This design was run with a modified .lib file in place of the original IHP SG13G2 PDK's. Gate delays, capacitances and power were changed (see the excerpt below), so these are not the results of the original IHP SG13G2. The PDK's .lef, .gds and wire RC files are unchanged.

File: src/rtl/conv_pool2x2.sv
// Streaming 2x2/stride-2 signed max-pool over a raster-order conv result stream.
// Optional ReLU on the input samples when CONV_POOL_RELU_EN is defined.
module conv_pool2x2 #(
    parameter  int IMG_W = 30,
    parameter  int IMG_H = 30,
    parameter  int DW    = 8,
    localparam int HW    = IMG_W / 2,
    localparam int HH    = IMG_H / 2,
    // A single pooled row/column still needs a 1-bit index port
    localparam int OCW   = (HW > 1) ? $clog2(HW) : 1,
    localparam int ORW   = (HH > 1) ? $clog2(HH) : 1
) (
    input  logic                 clk,
    input  logic                 rst_n,
    input  logic                 clr,
    input  logic                 in_vld,
    input  logic signed [DW-1:0] in_data,
    output logic                 out_vld,
    output logic signed [DW-1:0] out_data,
    output logic [OCW-1:0]       out_col,
    output logic [ORW-1:0]       out_row,
    output logic                 frame_done
);

    localparam int CW = $clog2(IMG_W);
    localparam int RW = $clog2(IMG_H);

    logic [CW-1:0]        col;
    logic [RW-1:0]        row;
    logic signed [DW-1:0] pair_reg;
    logic signed [DW-1:0] line_buf [HW];

    logic signed [DW-1:0] sample;
    logic signed [DW-1:0] hmax;
    logic signed [DW-1:0] lb_rd;
    logic signed [DW-1:0] pool;
    logic [OCW-1:0]       pidx;
    logic                 col_last;
    logic                 row_last;

    // Negative samples are clamped to zero before they enter the pooling datapath
    always_comb begin
        sample = in_data;
`ifdef CONV_POOL_RELU_EN
        if (in_data[DW-1]) begin
            sample = '0;
        end
`endif
    end

    assign pidx     = OCW'(col >> 1);
    assign col_last = (col == CW'(IMG_W - 1));
    assign row_last = (row == RW'(IMG_H - 1));
    assign lb_rd    = line_buf[pidx];
    assign hmax     = (pair_reg > sample) ? pair_reg : sample;
    assign pool     = (lb_rd > hmax) ? lb_rd : hmax;

    // NOTE: sequential state uses non-blocking assignments so every register samples pre-edge values.
    always_ff @(posedge clk or negedge rst_n) begin
        if (!rst_n) begin
            col        <= '0;
            row        <= '0;
            pair_reg   <= '0;
            out_vld    <= 1'b0;
            out_data   <= '0;
            out_col    <= '0;
            out_row    <= '0;
            frame_done <= 1'b0;
        end else if (clr) begin
            col        <= '0;
            row        <= '0;
            pair_reg   <= '0;
            out_vld    <= 1'b0;
            out_data   <= '0;
            out_col    <= '0;
            out_row    <= '0;
            frame_done <= 1'b0;
        end else begin
            out_vld    <= 1'b0;
            frame_done <= 1'b0;
            if (in_vld) begin
                if (col_last) begin
                    col <= '0;
                    row <= row_last ? '0 : row + 1'b1;
                end else begin
                    col <= col + 1'b1;
                end

                if (!col[0]) begin
                    pair_reg <= sample;
                end else if (row[0]) begin
                    out_data   <= pool;
                    out_col    <= pidx;
                    out_row    <= ORW'(row >> 1);
                    out_vld    <= 1'b1;
                    frame_done <= col_last && row_last;
                end
            end
        end
    end

    // NOTE: the line buffer has no reset; every entry is written on an even row before it is read.
    always_ff @(posedge clk) begin
        if (in_vld && !clr && col[0] && !row[0]) begin
            line_buf[pidx] <= hmax;
        end
    end

endmodule
File: config.mk
export PLATFORM = ihp-sg13g2
export DESIGN_NAME = conv_pool2x2
export DESIGN_NICKNAME = d
export VERILOG_FILES = /design/src/rtl/conv_pool2x2.sv
export SDC_FILE = /design/constraint.sdc
export NUM_CORES = 1
export LEC_CHECK = 0
export ABC_AREA = 1
export BUFFER_PORTS_ARGS = -buffer_cell sg13g2_buf_4
export CAP_MARGIN = 25
export CORE_ASPECT_RATIO = 2
export CORE_MARGIN = 22
export CORE_UTILIZATION = 45
export CTS_CLUSTER_DIAMETER = 200
export DETAILED_ROUTE_END_ITERATION = 10
export LIB_FILES = /design/modified/sg13g2_stdcell_typ_1p20V_25C.lib
export PLACE_DENSITY = 0.62
export SYNTH_ARGS = -nofsm -noshare
export SYNTH_HDL_FRONTEND = slang
export SYNTH_SLANG_ARGS = --single-unit
export TNS_END_PERCENT = 1
File: constraint.sdc
create_clock -name clk -period 1.9 [get_ports clk]
set_input_delay 0.095 -clock clk [delete_from_list [all_inputs] [get_ports clk]]
set_output_delay 0.095 -clock clk [all_outputs]
set_load 0.05 [all_outputs]
File: ihp-sg13g2_excerpts/config.mk
# Some lines of ihp-sg13g2/config.mk
# The design's config.mk overrides what is set with ?=.
export DONT_USE_CELLS += \
sg13g2_lgcp_1 \
sg13g2_sighold \
sg13g2_slgcp_1 \
sg13g2_dfrbp_2
export IO_PLACER_V ?= Metal2
export IO_PLACER_H ?= Metal3
export CORE_MARGIN ?= 17.5
export PLACE_DENSITY ?= 0.65
export MIN_ROUTING_LAYER    ?= Metal2
export MAX_ROUTING_LAYER    ?= Metal5
File: ihp-sg13g2_excerpts/tech.lef
# Some lines of ihp-sg13g2/lef/sg13g2_tech.lef
LAYER Metal2
  TYPE ROUTING ;
  DIRECTION VERTICAL ;
  PITCH 0.48 ;
  WIDTH 0.20 ;
END Metal2
LAYER Metal3
  TYPE ROUTING ;
  DIRECTION HORIZONTAL ;
  PITCH 0.42 ;
  WIDTH 0.20 ;
END Metal3
LAYER Metal4
  TYPE ROUTING ;
  DIRECTION VERTICAL ;
  PITCH 0.48 ;
  WIDTH 0.20 ;
END Metal4
LAYER Metal5
  TYPE ROUTING ;
  DIRECTION HORIZONTAL ;
  PITCH 0.42 ;
  WIDTH 0.20 ;
END Metal5
# Some lines of ihp-sg13g2/lef/sg13g2_stdcell.lef
SITE CoreSite
  CLASS CORE ;
  SIZE 0.48 BY 3.78 ;
END CoreSite
File: ihp-sg13g2_excerpts/setRC.tcl
# Some lines of ihp-sg13g2/setRC.tcl
# Resistance in kohm and capacitance in pF, per um of wire. Final timing uses extracted values instead.
set_layer_rc -layer Metal2 -resistance 2.53519E-03 -capacitance 1.69121E-04
set_layer_rc -layer Metal3 -resistance 1.54329E-03 -capacitance 1.82832E-04
set_layer_rc -layer Metal4 -resistance 6.31424E-04 -capacitance 1.66454E-04
set_layer_rc -layer Metal5 -resistance 6.84051E-04 -capacitance 8.57431E-05
set_wire_rc -signal -resistance 2.07259E-03 -capacitance 1.73072E-04
set_wire_rc -clock -resistance 2.48603E-03 -capacitance 1.44812E-04
File: ihp-sg13g2_excerpts/modified/cells.lib
/* modified .lib (not the original values) */
/* Excerpt of the modified library that the flow read. It holds, for a selection of cell families,
   the type with the most instances after synthesis of run 1. Some cells of the worst setup path
   after layout of run 1 are included. Delay tables are given for some arcs of that path, cut to the
   rows and columns near its slews and loads. The other tables are samples, cut to their first index
   points. Everything else is left out. */
/* /design/modified/sg13g2_stdcell_typ_1p20V_25C.lib (modified) */
library (sg13g2_stdcell_typ_1p20V_25C) {
  delay_model : table_lookup;
  capacitive_load_unit (1,pf);
  leakage_power_unit : "1pW";
  time_unit : "1ns";
  voltage_unit : "1V";
  nom_voltage : 1.2;
  power_lut_template (POWER_7x7ds1) {
    variable_1 : input_transition_time;
    variable_2 : total_output_net_capacitance;
  }
  lu_table_template (TIMING_DELAY_7x7ds1) {
    variable_1 : input_net_transition;
    variable_2 : total_output_net_capacitance;
  }
  power_lut_template (passive_POWER_7x1ds1) {
    variable_1 : input_transition_time;
  }
  cell (sg13g2_a21oi_1) {
    area : 9.072;
    pin (Y) {
      direction : "output";
      function : "!((A1*A2)+B1)";
      max_capacitance : 0.3;
      timing () {
        related_pin : "A1";
        timing_sense : negative_unate;
        timing_type : combinational;
        cell_rise (TIMING_DELAY_7x7ds1) {
          index_1 ("0.0186, 0.0966, 0.174");
          index_2 ("0.001, 0.0234");
          values ( \
            "0.0417501, 0.159046", \
            "0.0646565, 0.187934", \
            "0.0771956, 0.212222" \
          );
        }
      }
    }
    pin (A1) {
      direction : "input";
      capacitance : 0.00310434;
    }
    pin (A2) {
      direction : "input";
      capacitance : 0.00314097;
    }
    pin (B1) {
      direction : "input";
      capacitance : 0.00296464;
    }
  }
  cell (sg13g2_a22oi_1) {
    area : 10.8486;
    cell_leakage_power : 72.2098;
    pin (Y) {
      direction : "output";
      function : "!((A1*A2)+(B1*B2))";
      max_capacitance : 0.3;
    }
    pin (A1) {
      direction : "input";
      capacitance : 0.00319672;
    }
    pin (A2) {
      direction : "input";
      capacitance : 0.00318856;
    }
    pin (B1) {
      direction : "input";
      capacitance : 0.00312901;
    }
    pin (B2) {
      direction : "input";
      capacitance : 0.00310585;
    }
  }
  cell (sg13g2_and3_1) {
    area : 12.7008;
    cell_leakage_power : 63.0647;
    pin (X) {
      direction : "output";
      function : "(A*B*C)";
      max_capacitance : 0.3;
      timing () {
        related_pin : "A";
        timing_sense : positive_unate;
        timing_type : combinational;
        cell_rise (TIMING_DELAY_7x7ds1) {
          index_1 ("0.0186, 0.0966, 0.174");
          index_2 ("0.001, 0.0234, 0.039");
          values ( \
            "0.124063, 0.228401, 0.28907", \
            "0.167946, 0.272989, 0.334055", \
            "0.199892, 0.307053, 0.368149" \
          );
        }
      }
    }
    pin (A) {
      direction : "input";
      capacitance : 0.00256108;
    }
    pin (B) {
      direction : "input";
      capacitance : 0.00253955;
    }
    pin (C) {
      direction : "input";
      capacitance : 0.0025477;
    }
  }
  cell (sg13g2_buf_1) {
    area : 7.2576;
    cell_leakage_power : 49.6426;
    pin (X) {
      direction : "output";
      function : "A";
      max_capacitance : 0.3;
      timing () {
        related_pin : "A";
        timing_sense : positive_unate;
        timing_type : combinational;
        cell_rise (TIMING_DELAY_7x7ds1) {
          index_1 ("0.0186, 0.0966");
          index_2 ("0.001, 0.0234");
          values ( \
            "0.0407547, 0.0945583", \
            "0.0680389, 0.122367" \
          );
        }
      }
    }
    pin (A) {
      direction : "input";
      capacitance : 0.00287451;
    }
  }
  cell (sg13g2_dfrbpq_1) {
    area : 48.9888;
    cell_leakage_power : 280.784;
    pin (Q) {
      direction : "output";
      function : "IQ";
      max_capacitance : 0.3;
    }
    pin (CLK) {
      direction : "input";
      capacitance : 0.00279738;
      internal_power () {
        rise_power (passive_POWER_7x1ds1) {
          index_1 ("0.0186, 0.0966, 0.174");
          values ( \
            "0.0151341, 0.0146049, 0.0146411" \
          );
        }
      }
    }
    pin (D) {
      direction : "input";
      capacitance : 0.00143382;
    }
    pin (RESET_B) {
      direction : "input";
      capacitance : 0.00513753;
    }
    ff (IQ,IQN) {
      clear : "RESET_B'";
      clocked_on : "CLK";
      next_state : "D";
    }
  }
  cell (sg13g2_dfrbpq_2) {
    area : 50.8032;
    pin (Q) {
      direction : "output";
      function : "IQ";
      max_capacitance : 0.6;
      timing () {
        related_pin : "CLK";
        timing_sense : non_unate;
        timing_type : rising_edge;
        cell_rise (TIMING_DELAY_7x7ds1) {
          index_1 ("0.0186, 0.0966, 0.174");
          index_2 ("0.001, 0.0468");
          values ( \
            "0.162455, 0.232068", \
            "0.198877, 0.268481", \
            "0.223794, 0.293382" \
          );
        }
      }
    }
    pin (CLK) {
      direction : "input";
      capacitance : 0.00280685;
    }
    pin (D) {
      direction : "input";
      capacitance : 0.00143751;
    }
    pin (RESET_B) {
      direction : "input";
      capacitance : 0.00518203;
    }
    ff (IQ,IQN) {
      clear : "RESET_B'";
      clocked_on : "CLK";
      next_state : "D";
    }
  }
  cell (sg13g2_inv_1) {
    area : 5.4432;
    cell_leakage_power : 28.9815;
    pin (Y) {
      direction : "output";
      function : "!(A)";
      max_capacitance : 0.3;
    }
    pin (A) {
      direction : "input";
      capacitance : 0.00298215;
    }
  }
  cell (sg13g2_inv_2) {
    area : 7.2576;
    pin (Y) {
      direction : "output";
      function : "!(A)";
      max_capacitance : 0.6;
      timing () {
        related_pin : "A";
        timing_sense : negative_unate;
        timing_type : combinational;
        cell_fall (TIMING_DELAY_7x7ds1) {
          index_1 ("0.0186, 0.0966");
          index_2 ("0.001, 0.0468");
          values ( \
            "0.0176489, 0.0731002", \
            "0.0349025, 0.119594" \
          );
        }
      }
    }
    pin (A) {
      direction : "input";
      capacitance : 0.00590188;
    }
  }
  cell (sg13g2_nand2_1) {
    area : 7.2576;
    cell_leakage_power : 43.8726;
    pin (Y) {
      direction : "output";
      function : "!(A*B)";
      max_capacitance : 0.3;
      internal_power () {
        related_pin : "B";
        rise_power (POWER_7x7ds1) {
          index_1 ("0.0186, 0.0966");
          index_2 ("0.001, 0.0234, 0.039");
          values ( \
            "0.00328004, 0.00352812, 0.00348662", \
            "0.00302352, 0.00329922, 0.00330796" \
          );
        }
      }
    }
    pin (A) {
      direction : "input";
      capacitance : 0.00352083;
    }
    pin (B) {
      direction : "input";
      capacitance : 0.00363331;
    }
  }
  cell (sg13g2_nand3_1) {
    area : 9.072;
    pin (Y) {
      direction : "output";
      function : "!(A*B*C)";
      max_capacitance : 0.3;
      timing () {
        related_pin : "A";
        timing_sense : negative_unate;
        timing_type : combinational;
        cell_fall (TIMING_DELAY_7x7ds1) {
          index_1 ("0.0186, 0.0966");
          index_2 ("0.001, 0.0234");
          values ( \
            "0.0478833, 0.196465", \
            "0.0756685, 0.236618" \
          );
        }
      }
    }
    pin (A) {
      direction : "input";
      capacitance : 0.00351332;
    }
    pin (B) {
      direction : "input";
      capacitance : 0.00367158;
    }
    pin (C) {
      direction : "input";
      capacitance : 0.00363459;
    }
  }
  cell (sg13g2_nor2_1) {
    area : 7.2576;
    cell_leakage_power : 51.4126;
    pin (Y) {
      direction : "output";
      function : "!(A+B)";
      max_capacitance : 0.3;
      timing () {
        related_pin : "A";
        timing_sense : negative_unate;
        timing_type : combinational;
        cell_fall (TIMING_DELAY_7x7ds1) {
          index_1 ("0.0186, 0.0966");
          index_2 ("0.001, 0.0234");
          values ( \
            "0.0286676, 0.0873918", \
            "0.0586378, 0.140502" \
          );
        }
      }
    }
    pin (A) {
      direction : "input";
      capacitance : 0.00279743;
    }
    pin (B) {
      direction : "input";
      capacitance : 0.00268554;
    }
  }
  cell (sg13g2_o21ai_1) {
    area : 9.072;
    cell_leakage_power : 91.1808;
    pin (Y) {
      direction : "output";
      function : "!((A1+A2)*B1)";
      max_capacitance : 0.3;
      timing () {
        related_pin : "A1";
        timing_sense : negative_unate;
        timing_type : combinational;
        cell_rise (TIMING_DELAY_7x7ds1) {
          index_1 ("0.0186, 0.0966, 0.174");
          index_2 ("0.001, 0.0234");
          values ( \
            "0.0554784, 0.18561", \
            "0.0791391, 0.212507", \
            "0.0945237, 0.235525" \
          );
        }
      }
      internal_power () {
        related_pin : "B1";
        rise_power (POWER_7x7ds1) {
          index_1 ("0.0186, 0.0966, 0.174");
          index_2 ("0.001, 0.0234, 0.039");
          values ( \
            "0.00205411, 0.00267701, 0.00266777", \
            "0.00186809, 0.00239073, 0.002438", \
            "0.00204793, 0.00221528, 0.00238067" \
          );
        }
      }
    }
    pin (A1) {
      direction : "input";
      capacitance : 0.00279839;
    }
    pin (A2) {
      direction : "input";
      capacitance : 0.0027727;
    }
    pin (B1) {
      direction : "input";
      capacitance : 0.00266399;
    }
  }
  cell (sg13g2_or4_1) {
    area : 14.5152;
    cell_leakage_power : 95.5639;
    pin (X) {
      direction : "output";
      function : "(A+B+C+D)";
      max_capacitance : 0.3;
      timing () {
        related_pin : "A";
        timing_sense : positive_unate;
        timing_type : combinational;
        cell_rise (TIMING_DELAY_7x7ds1) {
          index_1 ("0.0186, 0.0966, 0.174");
          index_2 ("0.001, 0.0234, 0.039");
          values ( \
            "0.064848, 0.131703, 0.174121", \
            "0.106205, 0.172913, 0.215345", \
            "0.134783, 0.202677, 0.244955" \
          );
        }
      }
    }
    pin (A) {
      direction : "input";
      capacitance : 0.00243258;
    }
    pin (B) {
      direction : "input";
      capacitance : 0.00234732;
    }
    pin (C) {
      direction : "input";
      capacitance : 0.00231653;
    }
    pin (D) {
      direction : "input";
      capacitance : 0.00223935;
    }
  }
  cell (sg13g2_tiehi) {
    area : 7.2576;
    cell_leakage_power : 20.3231;
    pin (L_HI) {
      direction : "output";
      function : "1";
    }
  }
  cell (sg13g2_xnor2_1) {
    area : 14.5152;
    cell_leakage_power : 75.9591;
    pin (Y) {
      direction : "output";
      function : "!(A^B)";
      max_capacitance : 0.3;
      timing () {
        related_pin : "A";
        timing_sense : non_unate;
        timing_type : combinational;
        cell_rise (TIMING_DELAY_7x7ds1) {
          index_1 ("0.0186, 0.0966");
          index_2 ("0.001, 0.0234");
          values ( \
            "0.0527642, 0.180823", \
            "0.0794797, 0.212026" \
          );
        }
      }
    }
    pin (A) {
      direction : "input";
      capacitance : 0.00545314;
    }
    pin (B) {
      direction : "input";
      capacitance : 0.00493566;
    }
  }
}
The following results are with the modified .lib, not the original.
Word-level counts from Yosys, hierarchy flattened
Memory sizes are Yosys's and may differ from the RTL's.
Index checks and enable logic that the tools add are counted.
- bits in registers: 36
- memory bits (writable): 120
- bits of input ports: 12
- output and inout bits: 18
- memories kept: 1
- $add $sub $neg: 2
- magnitude comparators: 2
- eq/ne operators: 3
- multiplexer cells: 34
- reductions and logical operators: 13
- memory list (name ; words ; bits a word ; rd ports ; clocked after memory_dff ; write ports ; line ; source):
    line_buf ; 15 ; 8 ; 1 ; 0 ; 1 ; 31 ; logic signed [DW-1:0] line_buf [HW];
- operators by type and width (cell ; number):
    $mux 8 ; 9
    $mux 5 ; 7
    $mux 4 ; 8
    $gt 8x8->1 ; 2
    $add 5x1->5 const B ; 2
    $eq 5x5->1 const B ; 2
    $mux 1 ; 10
    $reduce_bool 2->1 ; 4
    $logic_and 1x1->1 ; 4
    $reduce_and 2->1 ; 2
    $reduce_and 3->1 ; 1
    $logic_not 1->1 ; 2
    $ne 2x2->1 const B ; 1

Longest topological paths before layout
Gate-level depths: netlist of run 1.
- word-level depth: 8
- mapped depth: 20

Worst setup path after synthesis of run 1
OpenSTA, ideal clock, no wires.
- kind: reg2reg
- start: reg col[1]
- end: reg out_data[2]
- library setup time: 117 ps
- data arrival time: 1503 ps
- required time: 1783 ps
- setup slack: 280 ps
- stages on the path, launching flop included: 17
- period minus slack after synthesis: 1620 ps
- cells stage by stage: dfrbpq_1 > inv_1 > nor2_1 > buf_4 > buf_2 > and3_1 > nor4_1 > nand2b_1 > a21oi_1 > nor2_1 > nand2_1 > o21ai_1 > nand2_1 > o21ai_1 > nand2_2 > o21ai_1 > o21ai_1
- longest elaborated chain between the ends: 7
- RTL lines (what ; line ; source):
    from (decl) ; 28 ; logic [CW-1:0] col;
    from (signal assigned) ; 86 ; col <= col + 1'b1;
    $mem_v2 15x8 (*) ; -- ;
    $gt 8x8->1 ; 56 ; assign pool = (lb_rd > hmax) ? lb_rd : hmax;
    $mux 8 (*) ; 56 ;
    $mux 8 (*) ; 91 ; end else if (row[0]) begin
    $mux 8 (*) ; 89 ; if (!col[0]) begin
    $mux 8 (*) ; 81 ; if (in_vld) begin
    $mux 8 (*) ; 69 ; end else if (clr) begin
    to (signal assigned) ; 92 ; out_data <= pool;
    to (decl) ; 19 ; output logic signed [DW-1:0] out_data,
Mark *: on every way between the ends. The rest lies on a longest branch, timed or not. The select of a mux whose other input is x is not followed.
A chain may end at the register's enable or synchronous reset.

Worst setup path in the final report of run 1
- start: reg pair_reg[3]
- end: reg out_data[3]
- longest elaborated chain between the ends: 8
- RTL lines (what ; line ; source):
    from (decl) ; 30 ; logic signed [DW-1:0] pair_reg;
    from (signal assigned) ; 90 ; pair_reg <= sample;
    $gt 8x8->1 ; 55 ; assign hmax = (pair_reg > sample) ? pair_reg : sample;
    $mux 8 (*) ; 55 ;
    $gt 8x8->1 ; 56 ;
    $mux 8 (*) ; 56 ;
    $mux 8 (*) ; 91 ;
    $mux 8 (*) ; 89 ;
    $mux 8 (*) ; 81 ;
    $mux 8 (*) ; 69 ;
Marks and branches as above.

Cells and area after synthesis of run 1, for the excerpt's cell types
- instances and area (library cell ; number ; area (um^2)):
    o21ai_1 ; 193 ; 1750.9
    nand2_1 ; 184 ; 1335.4
    dfrbpq_1 ; 156 ; 7642.3
    a22oi_1 ; 58 ; 629.2
    inv_1 ; 50 ; 272.2
    nor2_1 ; 46 ; 333.8
    a21oi_1 ; 43 ; 390.1
    buf_1 ; 38 ; 275.8
    nand3_1 ; 18 ; 163.3
    inv_2 ; 6 ; 43.5
    and3_1 ; 2 ; 25.4
    or4_1 ; 1 ; 14.5
    xnor2_1 ; 1 ; 14.5
    tiehi ; 1 ; 7.3
    other types (16) ; 74 ; 765.7
    all cells ; 871 ; 13663.9

Worst setup path after layout of run 1, arc by arc
With extracted wires. A load is pins plus wire; the timer also models wire resistance, so a delay can differ from the table's value at that load.
- kind: reg2reg
- clock arrival at the launching flip-flop: 0.3248 ns
- arcs (library cell ; pins ; edges ; input wire delay (ns) ; slew at the input (ns) ; fanout ; load capacitance (pF) ; arc delay (ns)):
    dfrbpq_2 ; CLK to Q ; rise to rise ; 0.0000 ; 0.0204 ; 3 ; 0.0170 ; 0.1876
    inv_2 ; A to Y ; rise to fall ; 0.0002 ; 0.0459 ; 2 ; 0.0120 ; 0.0394
    nor2_1 ; B to Y ; fall to rise ; 0.0001 ; 0.0286 ; 1 ; 0.0108 ; 0.1109
    nor2_2 ; A to Y ; rise to fall ; 0.0001 ; 0.1195 ; 3 ; 0.0182 ; 0.1016
    a21oi_1 ; A1 to Y ; fall to rise ; 0.0003 ; 0.0665 ; 1 ; 0.0036 ; 0.0698
    o21ai_1 ; A2 to Y ; rise to fall ; 0.0000 ; 0.0555 ; 1 ; 0.0056 ; 0.0590
    o21ai_1 ; A1 to Y ; fall to rise ; 0.0001 ; 0.0439 ; 2 ; 0.0146 ; 0.1426
    buf_2 ; A to X ; rise to rise ; 0.0002 ; 0.1447 ; 3 ; 0.0214 ; 0.1152
    nand3_1 ; A to Y ; rise to fall ; 0.0002 ; 0.0466 ; 2 ; 0.0132 ; 0.1410
    nand2_1 ; A to Y ; fall to rise ; 0.0002 ; 0.1418 ; 2 ; 0.0074 ; 0.0854
    buf_1 ; A to X ; rise to rise ; 0.0000 ; 0.0660 ; 1 ; 0.0043 ; 0.0654
    buf_1 ; A to X ; rise to rise ; 0.0000 ; 0.0237 ; 1 ; 0.0050 ; 0.0521
    buf_1 ; A to X ; rise to rise ; 0.0001 ; 0.0244 ; 1 ; 0.0036 ; 0.0492
    buf_1 ; A to X ; rise to rise ; 0.0000 ; 0.0204 ; 1 ; 0.0078 ; 0.0577
    buf_1 ; A to X ; rise to rise ; 0.0001 ; 0.0332 ; 1 ; 0.0060 ; 0.0579
    buf_1 ; A to X ; rise to rise ; 0.0001 ; 0.0278 ; 1 ; 0.0055 ; 0.0548
    buf_1 ; A to X ; rise to rise ; 0.0001 ; 0.0261 ; 1 ; 0.0094 ; 0.0634
    buf_1 ; A to X ; rise to rise ; 0.0002 ; 0.0384 ; 1 ; 0.0081 ; 0.0648
    buf_1 ; A to X ; rise to rise ; 0.0002 ; 0.0347 ; 1 ; 0.0050 ; 0.0559
    buf_1 ; A to X ; rise to rise ; 0.0001 ; 0.0246 ; 1 ; 0.0055 ; 0.0537
    buf_1 ; A to X ; rise to rise ; 0.0000 ; 0.0261 ; 1 ; 0.0058 ; 0.0548
    nor2_1 ; A to Y ; rise to fall ; 0.0001 ; 0.0268 ; 1 ; 0.0043 ; 0.0407
    o21ai_1 ; A1 to Y ; fall to rise ; 0.0000 ; 0.0461 ; 1 ; 0.0018 ; 0.0684
- data arrival time: 2.1186 ns
- required time: 2.1101 ns
- setup slack: -0.0085 ns

The following results are with the modified .lib, not the original.
==> out/summary.txt, run 1 <==
Setup crit end kind: flip-flop
GRT Max-Usage Layer: Metal2
Synth Area per Inst: 15.7 um^2
Crit share post-route: 1.00
Reg area: 7660 um^2
Clk root buf: buf_8
Final worst setup slack: -0.00846 ns
Setup TNS: -0.00846 ns
Die Area: 48,600 um^2
Max-fanout violation count: 1
Vias in the first global route: 6,840
Synth cell types: 30
DR DRC count: 0
DR WL Metal3: 10,700 um
GR Util Metal2: 0.244
CP Launch Type: flip-flop
Die extent in y: 290 um
NumNets Final: 1,197
Drt pass-1 iters: 4
Final hold violation count: 0
Final GP Congestion: 0.494
Slew @ Worst Pin: 0.511 ns
Row Count: 65
Port Buf Inserts: 29
Reg-to-Reg Start: pair_reg[3]$_DFFE_PN0P_
Max Root-Sink Buffers: 3
Worst path required time: 2.11 ns
Grt Metal3 use: 0.106
Synth Cell Area: 13,700 um^2
Initial DRC Count: 416
Yosys top cell area share: 0.559
Min-delay worst type: in -> reg
Clock transition at path regs: 0.02 ns
Area delta synth->final: 29.6%
Initial core utilization: 0.453
Worst setup path start: pair_reg[3]$_DFFE_PN0P_
Crit path max fanout: 3
Clock insertion delay at the later pin of the skew report: 0.33 ns
FILL cells: 1,643
Core area: 30,200 um^2
Static Leak: 349 nW
R2R Path End: out_data[3]$_DFFE_PN0P_
#FFs+latches synth: 156
IO Count: 30
Final Skew: 0.0116 ns
CP Capture Point: out_data[3]$_DFFE_PN0P_
Primary FF master, synth: dfrbpq_1
Synth Instances: 871
Yosys warns: 1
R2R depth: 22
WL Metal4: 2020 um
Max cap viols: 0
Crit path kind: reg -> reg
DP HPWL: 22,500 um
Final hold slack: 0.0813 ns
DR vias/cell: 6.00
Power per cell area: 735 nW/um^2
Worst slew margin: 0.796
ANT nets after route: 0
Vias: 7,117
Failing checks: max-fanout violations, negative setup slack
H-tree Lvls: 5
Initial antenna violation count: 0
CTS Buf Count: 49
R2r setup slk: -0.008 ns
Status: complete, but fails checks
Tot GR Track Use: 0.0842
Arrival @ worst endpoint: 2.12 ns
Synth top area cells: dfrbpq_1 56%, o21ai_1 13%, nand2_1 9.8%, a22oi_1 4.6%, a21oi_1 2.9%
Max FFs per register: 120
Layout Cells excl Fill: 1,187
GR Layer Usage Metal4: 0.00408
# diodes: 0
Clock sinks: 156
GR Overflow Total: 0
Pin count of the biggest net entering global routing: 17
Min cycle time layout: 1.91 ns
Achievable clock frequency: 524 MHz
Cell accounting for the most synthesized area: dfrbpq_1
Wire per inst: 25.4 um
Unrepaired setup endpoints after global routing: true
Count of final setup violators: 1
Metal2 WL: 17,500 um
First-pass GRT wire length: 46,100 um
Routed Wire Length: 30,200 um
CTS tree: built
Pins Over Slew Limit: 0
Taps Inserted: 0
Die Width: 167 um
Seq/Total Area, Yosys: 0.559
Multi-input gate area: 5300 um^2
Share of cells above drive strength 1: 0.145
Maximum vdd drop: 14.6 mV
Dpl cells: 1,097
==> through the flow <==
| step | setup slack [ns] | total power [W] | utilization | area, um^2 |
|---|---|---|---|---|
| floorplan | 0.280 | 0.00684 | - | 14500 |
| global placement | -0.0883 | 0.00714 | 0.517 | 15600 |
| detailed placement | -0.0997 | 0.00715 | 0.517 | 15600 |
| CTS | 0.00147 | 0.0130 | 0.576 | 17400 |
| global route | -0.162 | 0.0133 | 0.587 | 17700 |
| finish | -0.00846 | 0.0130 | 0.587 | 17700 |
==> cell families after synthesis <==
family | count (synthesis) | synth area share
xor gates and xnor gates | 2 | 0.00212
other | 1 | 0.000531
buffers and inverters | 116 | 0.0595
and+or+nand+nor | 293 | 0.167
AOI/OAI and AO/OA | 303 | 0.211
DFF | 156 | 0.559
==> worst min-delay path by stage <==
stage,from,end,slack (ns),cells past startpoint
2_1_floorplan,rst_n,col[0]$_DFFE_PN0P_,0.19,0
3_3_place_gp,clr,col[0]$_DFFE_PN0P_,0.25,2
3_5_place_dp,clr,col[0]$_DFFE_PN0P_,0.25,2
4_1_cts,in_vld,out_row[0]$_DFFE_PN0P_,0.05,5
5_1_grt,in_vld,out_row[0]$_DFFE_PN0P_,0.08,5
6_report,in_vld,out_row[0]$_DFFE_PN0P_,0.08,5
==> synthesized netlist by cell type, drive strengths merged, types with 2 or more instances <==
cell type  number
o21ai         193
nor3            8
nand2         188
nand3          18
nor2b          14
inv            59
nand3b          2
a21o            7
a21oi          44
and3            2
nor2           50
nand2b          5
a22oi          58
nor4            3
dfrbpq        156
buf            57
and2            2
==> routing by layer <==
| metal | share of wire | vias up |
|---|---|---|
| Metal1 | - | 3608 |
| Metal2 | 0.58 | 3267 |
| Metal3 | 0.35 | 242 |
| Metal4 | 0.067 | 0 |
| Metal5 | 0 | - |
==> final cells by class <==
class | count | area share
timing repair buffer | 201 | 0.113
clock inverter | 4 | 0.00123
multi-input combinational | 598 | 0.299
tie | 120 | 0.0492
sequential | 156 | 0.432
clock buffer | 49 | 0.0849
inverter | 59 | 0.0203
==> layout by cell type (no fill, tap or decap), types with 28 or more instances in the layout <==
cell type	instances
a21oi_1	40
buf_8	43
tiehi	120
buf_1	120
buf_4	32
inv_1	48
buf_2	28
a22oi_1	58
dfrbpq_1	148
o21ai_1	193
nor2_1	38
nand2_1	181
==> timing repair <==
action                     CTS  global route
setup buffers                5            21
pin swaps                    7            31
hold endpoints to repair    14             0
setup endpoints to repair    7             7
gates resized for setup     10            35
hold buffers                11             0
==> critical path, stage by stage (launching register included) <==
cell and delay, ns:
dfrbpq_2 0.19, inv_2 0.04, nor2_1 0.11, nor2_2 0.10
a21oi_1 0.07, o21ai_1 0.06, o21ai_1 0.14, buf_2 0.12
nand3_1 0.14, nand2_1 0.09, buf_1 0.07, buf_1 0.05
buf_1 0.05, buf_1 0.06, buf_1 0.06, buf_1 0.05
buf_1 0.06, buf_1 0.06, buf_1 0.06, buf_1 0.05
buf_1 0.05, nor2_1 0.04, o21ai_1 0.07
==> report_power, final <==
group,switching (W),internal (W)
registers,0.0000467,0.00629
logic,0.000476,0.000443
clock network,0.00123,0.00453
Power figures use the tool's default switching activity.
==> run 2, diff against run 1 <==
Settings changed: PLACE_DENSITY 0.62 to default, PLACE_DENSITY_LB_ADDON from default to 0.25.
The following results are with the modified .lib, not the original.
==> run 2 against run 1 <==
Compared with the run above:
- the flow still finishes with violations (max-fanout violations, negative setup slack)
- clock skew rose by 0.0020 ns
- worst setup slack improved by 0.0063 ns
- critical endpoint unchanged
- worst hold slack improved by 0.016 ns
==> out/summary.txt, run 2 (synthesis results as in run 1) <==
Status: complete, but fails checks
Failing checks: max-fanout violations, negative setup slack
Int Pwr: 0.0113 W
Clock sinks: 156
Port Buf Inserts: 29
Final worst setup slack: -0.00211 ns
Gate power share: 0.076
First-pass GRT wire length: 47,000 um
ANT nets after route: 0
Min-delay worst type: in -> reg
Min cycle time layout: 1.90 ns
Power per cell area: 732 nW/um^2
Maximum vdd drop: 20.4 mV
Initial core utilization: 0.453
GR Overflow Total: 0
Clock share of power: 0.440
Crit path kind: reg -> reg
Worst slew margin: 0.788
Unrepaired setup endpoints after global routing: true
Static Leak: 348 nW
CP Launch Type: flip-flop
Clock insertion delay at the later pin of the skew report: 0.33 ns
Crit share post-route: 1.00
Max-fanout violation count: 1
Switch share: 0.136
Final hold slack: 0.0974 ns
Commonest cells after routing, fill and taps aside: 193 x o21ai_1, 179 x nand2_1, 153 x dfrbpq_1
Achievable clock frequency: 526 MHz
Arrival @ worst endpoint: 2.11 ns
Drt pass-1 iters: 5
Clk root buf: buf_8
Routed Wire Length: 30,900 um
Max FFs per register: 120
Final GP Congestion: 0.488
Wire per inst: 25.8 um
DR vias/cell: 6.08
Sw Pwr: 0.00177 W
# diodes: 0
Die Width: 167 um
Layout Cells excl Fill: 1,199
Max Root-Sink Buffers: 3
Initial DRC Count: 573
Commonest non-fill, non-tap cell in the layout: o21ai_1
Pin count of the biggest net entering global routing: 17
Die Area: 48,600 um^2
Slew @ Worst Pin: 0.533 ns
Die extent in y: 290 um
CTS tree: built
Crit path max fanout: 7
CTS Buf Count: 49
R2r setup slk: -0.002 ns
Initial antenna violation count: 0
Tot GR Track Use: 0.0860
Max cap viols: 0
Worst path required time: 2.11 ns
Vias: 7,292
DR DRC count: 0
NumNets Final: 1,209
Flop pwr share: 0.485
Clock transition at path regs: 0.02 ns
Final Skew: 0.0136 ns
H-tree Lvls: 5
Row Count: 65
Final Total Pwr: 0.0131 W
Final hold violation count: 0
DP HPWL: 23,400 um
Count of final setup violators: 1
IO Count: 30
Setup TNS: -0.00211 ns
Dpl cells: 1,110
Setup crit end kind: flip-flop
Taps Inserted: 0
Vias in the first global route: 6,788
Area delta synth->final: 30.7%
Core area: 30,200 um^2
Share of cells above drive strength 1: 0.140
Pins Over Slew Limit: 0
==> run 2: changes by cell type in the layout (fill, tap and decap cells not counted), sizes merged <==
| cell | change |
|---|---|
| buf | +12 |
==> run 2: final cells by class <==
class / count / area, um^2
clock inverters: 4 / 21.8
multi-input cells: 598 / 5310
clock buffers: 49 / 1500
fillers: 1643 / 12300
inverters: 59 / 357
repair buffers: 213 / 2150
tie cells: 120 / 871
flip-flops and latches: 156 / 7650
==> run 2: what timing repair did <==
item                                   4_1_cts  5_1_grt
cloned                                       0        0
setup buffers                               16        9
setup endpoints to repair                    7       14
endpoints found under the hold margin       16        0
resized for setup                           22       27
pin swaps                                   16       28
hold buffers                                11        0
==> run 2: routing by layer <==
metal   track usage  wire (um)
Metal4      0.00574       2830
Metal2        0.252      17300
Metal5            0         30
Metal3        0.105      10700
==> run 2: stage by stage <==
step | setup WS [ns] | instance area [um^2] | utilization
after floorplan | 0.280 | 14500 | -
after global placement | -0.119 | 15700 | 0.521
after detailed placement | -0.145 | 15700 | 0.521
after CTS | 0.00375 | 17700 | 0.586
after global routing | -0.168 | 17900 | 0.592
final | -0.00211 | 17900 | 0.592
==> run 2: final timing paths <==
check                      cells after the start                      from                       end
hold / removal                                 6                    in_vld    out_row[0]$_DFFE_PN0P_
max in group asynchronous                      4                     rst_n   pair_reg[5]$_DFFE_PN0P_
min in group asynchronous                      2                     rst_n        col[0]$_DFFE_PN0P_
hold reg to reg                                2  line_buf[7][2]$_DFFE_PP_  line_buf[7][2]$_DFFE_PP_
setup / recovery                              19        col[1]$_DFFE_PN0P_   out_data[3]$_DFFE_PN0P_
setup reg to reg                              19        col[1]$_DFFE_PN0P_   out_data[3]$_DFFE_PN0P_
==> run 2: power by group through the flow <==
stage | sequential (W) | clock, W | combinational (W)
floorplan | 0.00636 | 0 | 0.000480
global placement | 0.00637 | 0 | 0.000799
detailed placement | 0.00638 | 0 | 0.000804
CTS | 0.00634 | 0.00578 | 0.000911
global route | 0.00634 | 0.00593 | 0.00107
finish | 0.00634 | 0.00575 | 0.000987
==> run 2: critical path: stages (launching register included) <==
cell and delay [ns]:
dfrbpq_2 0.19, buf_2 0.08, nor2_2 0.12, buf_8 0.10
buf_1 0.07, buf_1 0.10, a22oi_1 0.08, nand2_1 0.07
a21o_1 0.11, nor2b_2 0.04, inv_1 0.06, a21oi_1 0.04
nor2_1 0.13, nand2_2 0.08, o21ai_1 0.09, nand2_1 0.07
o21ai_1 0.10, nand2_2 0.13, o21ai_1 0.09, o21ai_1 0.06
==> run 3, diff against run 2 <==
Settings changed: ABC_AREA 1 to 0, REMOVE_ABC_BUFFERS from default to 1.
The following results are with the modified .lib, not the original.
==> run 3 against run 2 <==
Compared with the run above:
- the run still ends with max-fanout violations, negative setup slack unresolved
- clock power about the same
- first-iteration DRC count fell by 41%
- die area increased by 2.7%
- design area rose by 2.4%
- core utilization fell by 0.41 points
- clock-buffer cell count unchanged
- total power rose by 0.94%
- clock skew is 0.0076 ns lower
- sequential power about the same
- routed wire length fell by 6.5%
- critical path depth is 3 lower
- cell count decreased by 6.3%
- largest power group unchanged
==> out/summary.txt, run 3 <==
Wire per inst: 25.7 um
Complex-gate fraction of the synthesized area: 0.150
Final hold slack: 0.0532 ns
Sw Pwr: 0.00175 W
Arrival @ worst endpoint: 2.31 ns
Flop pwr share: 0.478
ANT nets after route: 0
Final hold violation count: 0
Worst path required time: 2.10 ns
Static Leak: 364 nW
Synth Cell Area: 14,100 um^2
Synth cell types: 34
Area delta synth->final: 29.5%
Row Count: 66
Routed Wire Length: 28,900 um
Pin count of the biggest net entering global routing: 17
Most frequent cell after synthesis: dfrbpq_1
Tot GR Track Use: 0.0792
Hold Startpoint: clr
Max cap viols: 0
Post-synthesis xor/xnor area fraction: 0.00206
Cell accounting for the most synthesized area: dfrbpq_1
Taps Inserted: 0
Core area: 31,100 um^2
NumNets Final: 1,134
Setup crit end kind: flip-flop
CTS tree: built
First-pass GRT wire length: 44,300 um
Clk root buf: buf_8
Power per cell area: 721 nW/um^2
Clock sinks: 156
Initial core utilization: 0.454
Worst hold endpoint: col[4]$_DFFE_PN0P_
Yosys warns: 1
Mux cell area share after synthesis: 0.0966
Switch share: 0.133
Crit path kind: reg -> reg
Die extent in y: 295 um
Port Buf Inserts: 29
Min cycle time layout: 2.11 ns
Gate power share: 0.086
Final worst setup slack: -0.211 ns
DP HPWL: 21,800 um
IO Count: 30
Commonest cells after routing, fill and taps aside: 152 x dfrbpq_1, 131 x buf_1, 120 x tiehi
Drt pass-1 iters: 5
Max Root-Sink Buffers: 3
Max FFs per register: 120
Die Area: 49,900 um^2
Clock insertion delay at the later pin of the skew report: 0.33 ns
Layout Cells excl Fill: 1,124
Int Pwr: 0.0114 W
Crit share post-route: 1.11
Commonest non-fill, non-tap cell in the layout: dfrbpq_1
Initial DRC Count: 337
Min-delay worst type: in -> reg
Dpl cells: 1,029
Synth top cells by count: 156 x dfrbpq_1, 107 x nand2_1, 95 x a21oi_1
Synth Instances: 793
Hold Path Depth: 3
#FFs+latches synth: 156
Die Width: 169 um
Pins Over Slew Limit: 0
Count of final setup violators: 7
Clock transition at path regs: 0.02 ns
R2r setup slk: -0.21 ns
Seq/Total Area, Yosys: 0.541
Post-synthesis simple-gate area fraction: 0.164
Slew @ Worst Pin: 0.545 ns
Status: complete, but fails checks
Worst slew margin: 0.783
# diodes: 0
Synth Area per Inst: 17.8 um^2
DR vias/cell: 6.03
Vias in the first global route: 6,519
Maximum vdd drop: 14.1 mV
CTS Buf Count: 49
CP Launch Type: flip-flop
GR Overflow Total: 0
Crit path max fanout: 6
FILL cells: 1,636
Max-fanout violation count: 1
Clock share of power: 0.436
Yosys top cell area share: 0.541
R2R Path End: out_data[4]$_DFFE_PN0P_
Final Skew: 0.00595 ns
R2R depth: 16
H-tree Lvls: 5
Achievable clock frequency: 474 MHz
Vias: 6,775
DR DRC count: 0
Initial antenna violation count: 0
Final GP Congestion: 0.475
Share of cells above drive strength 1: 0.146
Primary FF master, synth: dfrbpq_1
Reg-to-Reg Start: pair_reg[3]$_DFFE_PN0P_
Unrepaired setup endpoints after global routing: true
Main combinational cell family by area after synthesis: simple AND/OR/NAND/NOR gates
Failing checks: max-fanout violations, negative setup slack
Synth top area cells: dfrbpq_1 54%, mux4_1 8.6%, a21oi_1 6.1%, o21ai_1 5.6%, nand2_1 5.5%
-- run 3: changes by cell type in the layout (fill, tap and decap cells not counted), sizes merged, moves of 34 or more --
cell,before,now
o21ai,193,87
nand2,188,108
a21oi,44,95
a22oi,58,12
nor2,50,88
inv,63,29
-- run 3: worst max-delay path, cell delays in order, from the launching register on --
cell	delay [ns]
dfrbpq_1	0.18
buf_2	0.09
inv_1	0.05
a221oi_1	0.13
a221oi_1	0.11
o21ai_1	0.10
buf_2	0.11
nand3_1	0.19
and3_1	0.19
nor4_2	0.16
buf_2	0.10
a221oi_1	0.09
o21ai_1	0.14
o21ai_1	0.08
buf_2	0.09
a221oi_1	0.13
o21ai_1	0.05
-- run 3: area by class of cell --
type	count	area, um^2	share of cell area
flip-flops and latches	156	7650	0.418
repair buffers	226	2190	0.120
clock buffers	49	1500	0.0822
inverters	25	136	0.00744
tie cells	120	871	0.0476
multi-input cells	544	5920	0.324
clock inverters	4	21.8	0.00119
-- run 3: routing by layer --
metal,part of all wire,global-route usage,wire [um]
Metal2,0.60,0.238,17400
Metal5,0.00014,0,4
Metal3,0.33,0.0919,9590
Metal4,0.066,0.00537,1910
-- run 3: logic make-up after synthesis --
logic type	Yosys count
simple gates	284
compound gates	218
xor+xnor	2
mux	40
buf+inv	92
flops	156
other cells	1
-- run 3: per-stage QoR --
stage	TNS (ns)	total power (W)	cell area, um^2	util	setup WS (ns)
after floorplan	-20.83	0.00690	14500	-	-0.969
after global placement	-1.11	0.00731	16300	0.522	-0.166
after detailed placement	-1.42	0.00732	16300	0.522	-0.222
after CTS	-0.697	0.0132	18300	0.586	-0.106
after global routing	-2.41	0.0135	18300	0.588	-0.370
final	-1.32	0.0132	18300	0.588	-0.211
-- run 3: worst max-delay path by stage --
stage                            start                 endpoint  slack, ns
3_3_place_gp        col[1]$_DFFE_PN0P_  out_data[4]$_DFFE_PN0P_      -0.17
4_1_cts        pair_reg[2]$_DFFE_PN0P_  out_data[4]$_DFFE_PN0P_      -0.11
5_1_grt        pair_reg[3]$_DFFE_PN0P_  out_data[3]$_DFFE_PN0P_      -0.37
6_report       pair_reg[3]$_DFFE_PN0P_  out_data[4]$_DFFE_PN0P_      -0.21
2_1_floorplan       col[1]$_DFFE_PN0P_  out_data[2]$_DFFE_PN0P_      -0.97
3_5_place_dp                in_data[2]  out_data[5]$_DFFE_PN0P_      -0.22
-- run 3: repair_timing --
item | CTS | global route
pin swaps | 23 | 21
resized for setup | 21 | 9
hold buffers | 7 | 0
setup endpoints to repair | 7 | 15
endpoints found under the hold margin | 11 | 0
setup buffers | 33 | 5
-- run 3: power groups by stage --
stage	combinational (W)	sequential, W	clock [W]
final	0.00113	0.00631	0.00575
after global routing	0.00121	0.00632	0.00594
after CTS	0.00109	0.00631	0.00579
after detailed placement	0.000964	0.00635	0
after global placement	0.000959	0.00635	0
after floorplan	0.000541	0.00636	0
